--- config.mk ---
export PLATFORM = ihp-sg13g2
export DESIGN_NAME = encode_instruction
export DESIGN_NICKNAME = d
export VERILOG_FILES = /design/src/rtl/isa_pkg.sv /design/src/rtl/instr_pack.sv /design/src/rtl/encode_instruction.sv
export SDC_FILE = /design/constraint.sdc
export NUM_CORES = 1
export LEC_CHECK = 0
export ABC_AREA = 1
export BUFFER_PORTS_ARGS = -buffer_cell sg13g2_buf_2
export CAP_MARGIN = 5
export CORE_MARGIN = 35
export CORE_UTILIZATION = 37
export CTS_CLUSTER_SIZE = 6
export DETAILED_ROUTE_END_ITERATION = 7
export PLACE_DENSITY = 0.73
export SETUP_SLACK_MARGIN = 0.1
export SKIP_LAST_GASP = 1
export SLEW_MARGIN = 10
export SYNTH_ARGS = -nofsm -noshare
export SYNTH_HDL_FRONTEND = slang
export SYNTH_SLANG_ARGS = --single-unit
--- constraint.sdc ---
create_clock -name clk -period 2.9 [get_ports clk]
set_input_delay 0.435 -clock clk [delete_from_list [all_inputs] [get_ports clk]]
set_output_delay 0.435 -clock clk [all_outputs]
set_load 0.05 [all_outputs]
--- src/rtl/isa_pkg.sv ---
// Shared ISA definitions for the program loader: field widths, field positions,
// opcode constants and the loader FSM state type.
package isa_pkg;

   localparam int INSTRUCTION_WIDTH = 28;
   localparam int WIDTH_OPCODE      = 5;
   localparam int REGFILE_ADDR_BITS = 5;
   localparam int IMMEDIATE_WIDTH   = 8;
   localparam int NUM_INSTRUCTIONS  = 16;
   localparam int IMEM_ADDR_BITS    = 6;

   localparam int OPCODE_LSB = 23;
   localparam int DEST_LSB   = 18;
   localparam int SOURCE_LSB = 13;

   localparam logic [WIDTH_OPCODE-1:0] INSTR_NOP = 5'd0;
   localparam logic [WIDTH_OPCODE-1:0] INSTR_ADD = 5'd1;
   localparam logic [WIDTH_OPCODE-1:0] INSTR_SR  = 5'd3;
   localparam logic [WIDTH_OPCODE-1:0] INSTR_LI  = 5'd6;

   localparam logic [IMEM_ADDR_BITS-1:0] IMEM_LAST_ADDR = {IMEM_ADDR_BITS{1'b1}};

   typedef enum logic [1:0] {
      ST_IDLE   = 2'd0,
      ST_ACCEPT = 2'd1,
      ST_WRITE  = 2'd2,
      ST_DONE   = 2'd3
   } enc_state_t;

endpackage

--- src/rtl/instr_pack.sv ---
// Combinational packing of instruction fields into one word, mirroring the decoder.
// ENCODE_OPCODE_CHECK_EN: out-of-range opcodes become an all-zero NOP and flag illegal.
module instr_pack
   import isa_pkg::*;
(
   input  logic [WIDTH_OPCODE-1:0]      opcode,
   input  logic [REGFILE_ADDR_BITS-1:0] reg_dest,
   input  logic [REGFILE_ADDR_BITS-1:0] reg_source,
   input  logic [IMMEDIATE_WIDTH-1:0]   immediate,
   output logic [INSTRUCTION_WIDTH-1:0] word,
   output logic                         illegal
);

   always_comb begin
      word = '0;
      word[OPCODE_LSB +: WIDTH_OPCODE]      = opcode;
      word[DEST_LSB +: REGFILE_ADDR_BITS]   = reg_dest;
      word[SOURCE_LSB +: REGFILE_ADDR_BITS] = reg_source;
      word[0 +: IMMEDIATE_WIDTH]            = immediate;
`ifdef ENCODE_OPCODE_CHECK_EN
      illegal = (int'(opcode) >= NUM_INSTRUCTIONS);
      if (illegal) begin
         word = '0;
      end
`else
      illegal = 1'b0;
`endif
   end

endmodule

--- src/rtl/encode_instruction.sv ---
// Program loader: accepts field sets over valid/ready, packs them and writes them
// sequentially into instruction memory. ENCODE_OPCODE_CHECK_EN enables opcode checking.
//
// state     | meaning
// ST_IDLE   | waiting for start, in_ready low
// ST_ACCEPT | in_ready high, capture packed word and address on in_valid
// ST_WRITE  | one-cycle memory write, count/pointer update
// ST_DONE   | one-cycle done pulse
module encode_instruction
   import isa_pkg::*;
(
   input  logic                         clk,
   input  logic                         reset,
   input  logic                         start,
   input  logic [IMEM_ADDR_BITS-1:0]    base_addr,
   input  logic                         in_valid,
   output logic                         in_ready,
   input  logic [WIDTH_OPCODE-1:0]      in_opcode,
   input  logic [REGFILE_ADDR_BITS-1:0] in_reg_dest,
   input  logic [REGFILE_ADDR_BITS-1:0] in_reg_source,
   input  logic [IMMEDIATE_WIDTH-1:0]   in_immediate,
   input  logic                         in_last,
   output logic                         mem_we,
   output logic [IMEM_ADDR_BITS-1:0]    mem_addr,
   output logic [INSTRUCTION_WIDTH-1:0] mem_wdata,
   output logic                         busy,
   output logic                         done,
   output logic [IMEM_ADDR_BITS:0]      count,
   output logic                         overflow,
   output logic                         error
);

   enc_state_t                    state, state_nxt;
   logic [IMEM_ADDR_BITS-1:0]     ptr;
   logic                          last_q;
   logic [INSTRUCTION_WIDTH-1:0]  packed_word;
   logic                          illegal;

   instr_pack u_pack (
      .opcode     (in_opcode),
      .reg_dest   (in_reg_dest),
      .reg_source (in_reg_source),
      .immediate  (in_immediate),
      .word       (packed_word),
      .illegal    (illegal)
   );

   always_ff @(posedge clk or posedge reset) begin
      if (reset) begin
         state <= ST_IDLE;
      end else begin
         state <= state_nxt;
      end
   end

   always_comb begin
      state_nxt = state;
      in_ready  = 1'b0;
      mem_we    = 1'b0;
      busy      = 1'b0;
      done      = 1'b0;
      case (state)
         ST_IDLE: begin
            if (start) state_nxt = ST_ACCEPT;
         end
         ST_ACCEPT: begin
            in_ready = 1'b1;
            busy     = 1'b1;
            if (in_valid) state_nxt = ST_WRITE;
         end
         ST_WRITE: begin
            mem_we = 1'b1;
            busy   = 1'b1;
            if (last_q || (ptr == IMEM_LAST_ADDR)) state_nxt = ST_DONE;
            else                                   state_nxt = ST_ACCEPT;
         end
         ST_DONE: begin
            done      = 1'b1;
            state_nxt = ST_IDLE;
         end
         default: state_nxt = ST_IDLE;
      endcase
   end

   // The pointer saturates at the last address; overflow ends the program instead of wrapping.
   always_ff @(posedge clk or posedge reset) begin
      if (reset) begin
         ptr       <= '0;
         last_q    <= 1'b0;
         mem_addr  <= '0;
         mem_wdata <= '0;
         count     <= '0;
         overflow  <= 1'b0;
         error     <= 1'b0;
      end else begin
         case (state)
            ST_IDLE: begin
               if (start) begin
                  ptr      <= base_addr;
                  count    <= '0;
                  overflow <= 1'b0;
                  error    <= 1'b0;
               end
            end
            ST_ACCEPT: begin
               if (in_valid) begin
                  mem_addr  <= ptr;
                  mem_wdata <= packed_word;
                  last_q    <= in_last;
                  if (illegal) error <= 1'b1;
               end
            end
            ST_WRITE: begin
               count <= count + 1'b1;
               if (!last_q) begin
                  if (ptr == IMEM_LAST_ADDR) overflow <= 1'b1;
                  else                       ptr      <= ptr + 1'b1;
               end
            end
            default: ;
         endcase
      end
   end

endmodule

==> impl_metrics.yaml, run 1 <==
run_status:
  status: "finished clean"
timing:
  fin_skew_ns: 0.002553
  finalCriticalPeriod_ns: 1.441
  slew_viol_final: 0
  slew_headroom: 0.8353
  fin_crit_sh: 0.4969
  tightestPinTransition_ns: 0.4130
  setup_viol_count_final: 0
  fmax_ghz: 0.6940
  drv_fanout: 0
  hold_violations: 0
  rsz0062_at_grt: "no"
  setup_tns_ns: 0
placement:
  gp_congestion: 0.5461
  place_hpwl_um: 7274
  io_buffers: 74
worst_setup_path:
  critPathKind: "flip-flop to output pin"
  arrival_ns: 1.01
  cp-start-kind: "flip-flop"
  critPathCaptureType: "output pin"
  cp.required_ns: 2.47
  crit_fanout: 6
clock_tree:
  cts_sinks: 46
  clk_latency_ns: 0.23
  postCtsHoldBufs: 0
  cts_buffers: 9
  ctsLongestPathBuffers: 2
  cts_setup_buffers: 0
  h-tree-depth: 3
  cts-root-buf: "buf_4"
  tritoncts: "built"
  cts_resized: 0
  clkSlewWorstSetupHoldPaths_ns: 0.04
logic_synthesis:
  yosys_warnings: 1
  netlist.area_leader.share: 0.6070
  ys.flop_type: "dfrbpq_1"
  synth.avg_cell_area_um2: 19.14
  synth_cell_types: 23
  synth_commonest_cells: "46 x dfrbpq_1, 35 x nand2_1, 24 x mux2_1, 17 x inv_1, 12 x o21ai_1"
  synth_cells: 194
  yosysMostFrequentCell: "dfrbpq_1"
  ys_seq_elements: 46
  syn_area_um2: 3712
  yosys-top-cells-area: "dfrbpq_1 61%, mux2_1 12%, nand2_1 6.8%"
  synth_top_area_cell: "dfrbpq_1"
  synth_sequential_area_ratio: 0.6070
final_layout:
  regArea_um2: 2253
  multi_input_area_um2: 1237
  fill_cells: 563
  syn_to_final_growth_pct: 22.83
  nets: 321
  drive_gt1_frac: 0.3310
  antenna_cells: 0
pwr:
  leakagePower_nw: 326.6
  ir_worst_vdd_v: 0.004240
  power_density_nw_per_um2: 579.2
  totalPowerFinal_w: 0.002641
drt:
  drtAntennaViolNets: 0
  wl_per_cell_um: 30.17
  vias_per_cell: 5.387
  first_pass_iters: 4
  totalWireLength_um: 8658
  via_count: 1546
  drc: 0
  initialDrtViolationCount: 66
die:
  die_x_um: 170.2
  rows: 25
  start_util: 0.3935
  well_tap_count: 0
  fp.dieH_um: 170.2
  core_um2: 9435
  die_area_um2: 28960
  io_pins: 81
global_route:
  grt_pass1_vias: 1684
  antenna_found_initial: 0
  grt_overflow: 0
  track_usage: 0.04053
  grt_pass1_wl_um: 12380
  grt_max_degree: 9
worst_hold_path:
  hp-class: "flip-flop to flip-flop"
job:
  cap_violations: 0
-- layer usage --
metal	GRT usage	wire, um	up-vias
Metal1	-	-	842
Metal2	0.09170	4258	684
Metal3	0.07220	4324	20
Metal4	0	76	0
Metal5	0	0	-
-- final timing paths --
path | from | end | slack [ns] | cells after the start
hold / removal | mem_addr[1] | mem_addr[1] | 0.30 | 2
max in group asynchronous | reset | mem_addr[2] | 1.70 | 5
setup / recovery | state[1] | busy | 1.46 | 5
hold reg to reg | mem_addr[1] | mem_addr[1] | 0.30 | 2
setup reg to reg | state[1] | mem_wdata[21] | 1.52 | 6
min in group asynchronous | reset | mem_wdata[17] | 0.51 | 2
-- critical path, cell delays in order, from the launching register on --
cell and delay, ns:
dfrbpq_1 0.25, inv_1 0.06, nor2_2 0.12, inv_1 0.14
nand2_1 0.06, buf_2 0.15
-- where the power goes --
group,internal (W),switching [W],total [W]
Combinational,0.000334,0.000694,0.00103
Clock,0.000116,0.000142,0.000258
Sequential,0.00124,0.000113,0.00135
-- logic make-up (layout without fill, tap and decap cells) --
family	count (synthesis)	after routing	synth area share
buffers and inverters	30	118	0.05767
flip-flops	46	46	0.6070
AND/OR/NAND/NOR	72	72	0.1618
other	1	6	0.001955
multiplexers	24	24	0.1173
AO/OA/AOI/OAI	21	21	0.05425
-- per-stage QoR --
stage | hold slack (ns) | std cells | setup WS (ns) | area (um2) | util
after floorplan | 0.2657 | 199 | 1.454 | 3749 | -
after global placement | 0.2799 | 276 | 1.398 | 4418 | 0.4683
after detailed placement | 0.2832 | 276 | 1.341 | 4418 | 0.4683
after CTS | 0.2972 | 287 | 1.428 | 4560 | 0.4833
after global routing | 0.3139 | 287 | 1.329 | 4560 | 0.4833
final | 0.2953 | 287 | 1.459 | 4560 | 0.4833
-- registers in the layout, summed over array words and instances (netlist names) --
register	flops
count	7
last_q	1
mem_addr	6
mem_wdata	23
overflow	1
ptr	6
state	2
-- placed cells by master (no fill, tap or decap), drive strengths merged --
master,n
a21oi,9
and3,1
buf,97
dfrbpq,46
inv,21
mux2,24
nand2,40
nand2b,1
nand3,11
nand3b,1
nor2,11
nor2b,2
nor3,5
o21ai,12
tielo,6
-- cell type report --
cell class              instances  share of cell area
clock buffers                   9             0.02865
clock inverters                 2            0.002388
inverters                      19             0.02427
multi-input cells             117              0.2714
flip-flops and latches         46              0.4942
tie cells                       6            0.009550
repair buffers                 88              0.1695
Note: power is estimated with default switching activity, not from simulation.
==> run 2, diff against run 1 <==
Clock period 2.9 ns to 1.4 ns, I/O delays scaled along.
==> impl_metrics.yaml, run 2 (synthesis gave the netlist of run 1 again) <==
run_status:
  status: "finished clean"
clock_tree:
  h-tree-depth: 3
  clk_latency_ns: 0.23
  cts_sinks: 46
  cts-root-buf: "buf_4"
  clkSlewWorstSetupHoldPaths_ns: 0.04
  postCtsHoldBufs: 0
  ctsLongestPathBuffers: 2
  cts_resized: 0
  cts_buffers: 9
  cts_setup_buffers: 0
  tritoncts: "built"
pwr:
  leakagePower_nw: 321.6
  ir_worst_vdd_v: 0.005189
  power_density_nw_per_um2: 1192
worst_setup_path:
  cp-start-kind: "flip-flop"
  crit_fanout: 6
  critPathKind: "flip-flop to output pin"
  slowest_stage: "dfrbpq_1"
  arrival_ns: 0.93
  worstPathCellList: "inv_1, nor2_2, inv_2, nand2_1, buf_2"
  slowest_delay_ns: 0.25
  critPathCaptureType: "output pin"
  cp.required_ns: 1.19
final_layout:
  drive_gt1_frac: 0.3333
  top_regs: "mem_wdata: 23 flops, count: 7 flops"
  final_cell_mix: "75 x buf_2, 46 x dfrbpq_1, 35 x nand2_1, 24 x mux2_1, 18 x inv_1"
  largest_reg_flops: 23
  nets: 325
  final_common_cell: "buf_2"
  fin_util: 0.4867
  antenna_cells: 0
  top_register: "mem_wdata"
  syn_to_final_growth_pct: 23.70
placement:
  gp_congestion: 0.5491
  io_buffers: 74
  place_hpwl_um: 7323
global_route:
  grt_max_degree: 9
  grt_pass1_vias: 1739
  grt_overflow: 0
  antenna_found_initial: 0
  track_usage: 0.04077
  grt_pass1_wl_um: 12660
die:
  die_x_um: 170.2
  well_tap_count: 0
  core_um2: 9435
  rows: 25
  die_area_um2: 28960
  start_util: 0.3935
  fp.dieH_um: 170.2
  io_pins: 81
drt:
  wl_per_cell_um: 29.49
  drtAntennaViolNets: 0
  totalWireLength_um: 8581
  first_pass_iters: 4
  vias_per_cell: 5.337
  via_count: 1553
  drc: 0
  initialDrtViolationCount: 44
timing:
  slew_viol_final: 0
  rsz0062_at_grt: "no"
  tightestPinTransition_ns: 0.2477
  finalCriticalPeriod_ns: 1.140
  hold_violations: 0
  fmax_ghz: 0.8774
  slew_headroom: 0.9012
  fin_crit_sh: 0.8141
  drv_fanout: 0
  setup_viol_count_final: 0
  fin_skew_ns: 0.001777
  setup_tns_ns: 0
worst_hold_path:
  hp-class: "input pin to flip-flop"
job:
  cap_violations: 0
run 2: cell types whose count changed in the layout (fill, tap and decap cells not counted):
cell / change
buf_2: +1
inv_2: +1
buf_1: +3
inv_1: -1
run 2: metal layers:
layer,track usage,wire (um)
Metal4,0,15
Metal2,0.09385,4292
Metal3,0.07135,4272
Metal5,0,0
run 2: final cells by class:
class / count / area, um2
Timing Repair Buffer: 92 / 803.8
Tie cell: 6 / 43.55
Multi-Input combinational cell: 117 / 1237
Clock buffer: 9 / 130.6
Sequential cell: 46 / 2253
Fill cell: 578 / 4843
Clock inverter: 2 / 10.89
Inverter: 19 / 112.5
run 2: path summary, 6_finish.rpt:
| check | startpoint | endpoint | slack [ns] | depth (start not counted) |
|---|---|---|---|---|
| hold / removal | in_valid | state[0] | 0.13 | 2 |
| setup / recovery | state[1] | busy | 0.26 | 5 |
| setup reg to reg | state[0] | mem_wdata[26] | 0.28 | 6 |
| min in group asynchronous | reset | mem_wdata[22] | 0.31 | 2 |
| hold reg to reg | mem_addr[3] | mem_addr[3] | 0.29 | 2 |
| max in group asynchronous | reset | ptr[2] | 0.69 | 4 |
run 2: worst max-delay path, delay by kind of cell (launching register included):
kind / cells / cell delay (ns)
AND/OR/NAND/NOR: 2 / 0.16
flip-flops: 1 / 0.25
buffers and inverters: 3 / 0.30
run 2: power by group:
| group | internal, W | switching [W] |
|---|---|---|
| sequential | 0.00257 | 0.000225 |
| clock | 0.000240 | 0.000278 |
| combinational | 0.000701 | 0.00146 |
run 2: metrics by stage:
step           area (um2)  cells  total power [W]  worst slack, ns  hold WS, ns
4_1_cts              4590    291         0.005543           0.1845       0.1202
3_3_place_gp         4449    280         0.004994           0.2911       0.2805
5_1_grt              4592    291         0.005754           0.1440       0.1116
2_1_floorplan        3749    199         0.004339           0.1788       0.2657
6_report             4592    291         0.005472           0.2602       0.1286
3_5_place_dp         4449    280         0.005021           0.2866       0.2831
==> run 3, diff against run 2 <==
Settings changed: PLACE_DENSITY 0.73 to 0.75.
Clock period 1.4 ns to 1 ns, I/O delays scaled along.
==> impl_metrics.yaml, run 3 (synthesis gave the netlist of run 1 again) <==
worst_hold_path:
  worstHoldPathCells: 2
  min_to: "state[0]"
  hold_start: "in_valid"
  hp-class: "input pin to flip-flop"
clock_tree:
  cts-root-buf: "buf_4"
  postCtsHoldBufs: 0
  cts_sinks: 46
  clkSlewWorstSetupHoldPaths_ns: 0.05
  cts_buffers: 9
  clk_latency_ns: 0.23
  tritoncts: "built"
  ctsLongestPathBuffers: 2
  h-tree-depth: 3
placement:
  placed_cell_area_um2: 4547
  gp_congestion: 0.5354
  io_buffers: 74
  place_ws_ns: 0.05952
  place_hpwl_um: 7337
worst_setup_path:
  reg2reg_depth: 8
  arrival_ns: 1.07
  cp-start-kind: "flip-flop"
  cp_top_family: "simple AND/OR/NAND/NOR gates"
  critPathKind: "flip-flop to flip-flop"
  crit_fanout: 5
  r2r_start: "ptr[3]"
  slowest_delay_ns: 0.20
  cp.required_ns: 1.12
  worstPathCellList: "inv_2, nor3_2, nand3_1, nand2_2, nand2_2, buf_2, nand3_1, nand2_1"
  r2r-end: "ptr[3]"
  critPathCaptureType: "flip-flop"
  crit_buf_inv: 2
  rrSetupSlack_ns: 0.05
  slowest_stage: "dfrbpq_1"
die:
  fp.dieH_um: 170.2
  io_pins: 81
  well_tap_count: 0
  core_um2: 9435
  rows: 25
  die_x_um: 170.2
  die_area_um2: 28960
  start_util: 0.3935
drt:
  via_count: 1739
  drtAntennaViolNets: 0
  totalWireLength_um: 9264
  wl_metal4_um: 112
  initialDrtViolationCount: 89
  vias_per_cell: 5.318
  wl_metal2_um: 5017
  wl_per_cell_um: 28.33
  wl_metal3_um: 4134
  first_pass_iters: 4
  drc: 0
run_status:
  status: "finished clean"
pwr:
  totalPowerFinal_w: 0.008428
  leakagePower_nw: 304.1
  ir_worst_vdd_v: 0.01270
  power_density_nw_per_um2: 1623
final_layout:
  drive_gt1_frac: 0.4067
  nets: 356
  antenna_cells: 0
  syn_to_final_growth_pct: 39.88
  largest_reg_flops: 23
  top_regs: "mem_wdata: 23 flops, count: 7 flops"
  final_common_cell: "buf_2"
  final_cell_mix: "77 x buf_2, 38 x dfrbpq_1, 37 x buf_1, 32 x nand2_1, 24 x mux2_1"
  top_register: "mem_wdata"
  stdcell_area_um2: 5193
global_route:
  track_usage: 0.04189
  grt_pass1_vias: 1776
  grt_max_degree: 9
  grt_pass1_wl_um: 12840
  grt_overflow: 0
  antenna_found_initial: 0
timing:
  hold_violations: 0
  fmax_ghz: 1.058
  fin_skew_ns: 0.006211
  slew_headroom: 0.9199
  drv_fanout: 0
  setup_viol_count_final: 0
  rsz0062_at_grt: "yes"
  finalCriticalPeriod_ns: 0.9452
  slew_viol_final: 0
  fin_crit_sh: 0.9452
  tightestPinTransition_ns: 0.2008
  worst_slack_ns: 0.05483
job:
  cap_violations: 0
## run 3: changes by cell type in the layout (fill, tap and decap cells not counted), moves of 5 or more
cell,before,now
dfrbpq_2,0,8
buf_8,0,9
inv_1,18,13
buf_1,17,37
dfrbpq_1,46,38
## run 3: how the worst max path moves through the flow
stage                               end      from  cells past startpoint
after global routing             ptr[0]    ptr[1]                      8
after floorplan           mem_wdata[13]  state[0]                      6
after detailed placement         ptr[4]    ptr[1]                      8
after global placement           ptr[2]  state[1]                      7
final                            ptr[3]    ptr[3]                      8
after CTS                        mem_we  state[1]                      4
## run 3: metal layers
layer	global-route usage	part of all wire	vias up
Metal4	0	0.012	0
Metal5	0	0	-
Metal3	0.06821	0.45	26
Metal2	0.1029	0.54	794
Metal1	-	-	919
## run 3: metrics by stage
stage	hold slack [ns]	TNS (ns)	util	instances
after floorplan	0.2318	0	-	199
after global placement	0.2783	0	0.4819	284
after detailed placement	0.2857	0	0.4819	284
after CTS	0.07585	0	0.5183	313
after global routing	0.07639	-0.02053	0.5504	327
final	0.08549	0	0.5504	327
## run 3: power breakdown
group          switching [W]  internal [W]  total [W]
clock network       0.000412      0.000393   0.000805
registers           0.000311       0.00363    0.00394
logic                0.00222       0.00146    0.00369
## run 3: worst reg2reg max path, stage by stage, from the launching register on
cell	delay, ns
dfrbpq_1	0.20
inv_2	0.05
nor3_2	0.10
nand3_1	0.13
nand2_2	0.06
nand2_2	0.10
buf_2	0.11
nand3_1	0.05
nand2_1	0.05
## run 3: what timing repair did
action	in CTS	in global routing
gates resized for setup	16	24
setup buffers	13	14
setup endpoints to repair	24	37
endpoints found under the hold margin	0	0
pin swaps	7	8
## run 3: area by class of cell
class	count	area, um2
clock buffer	14	166.9
clock inverter	2	10.89
fill	511	4242
inverter	19	128.8
multi-input combinational	117	1266
sequential	46	2268
tie	6	43.55
timing repair buffer	123	1308
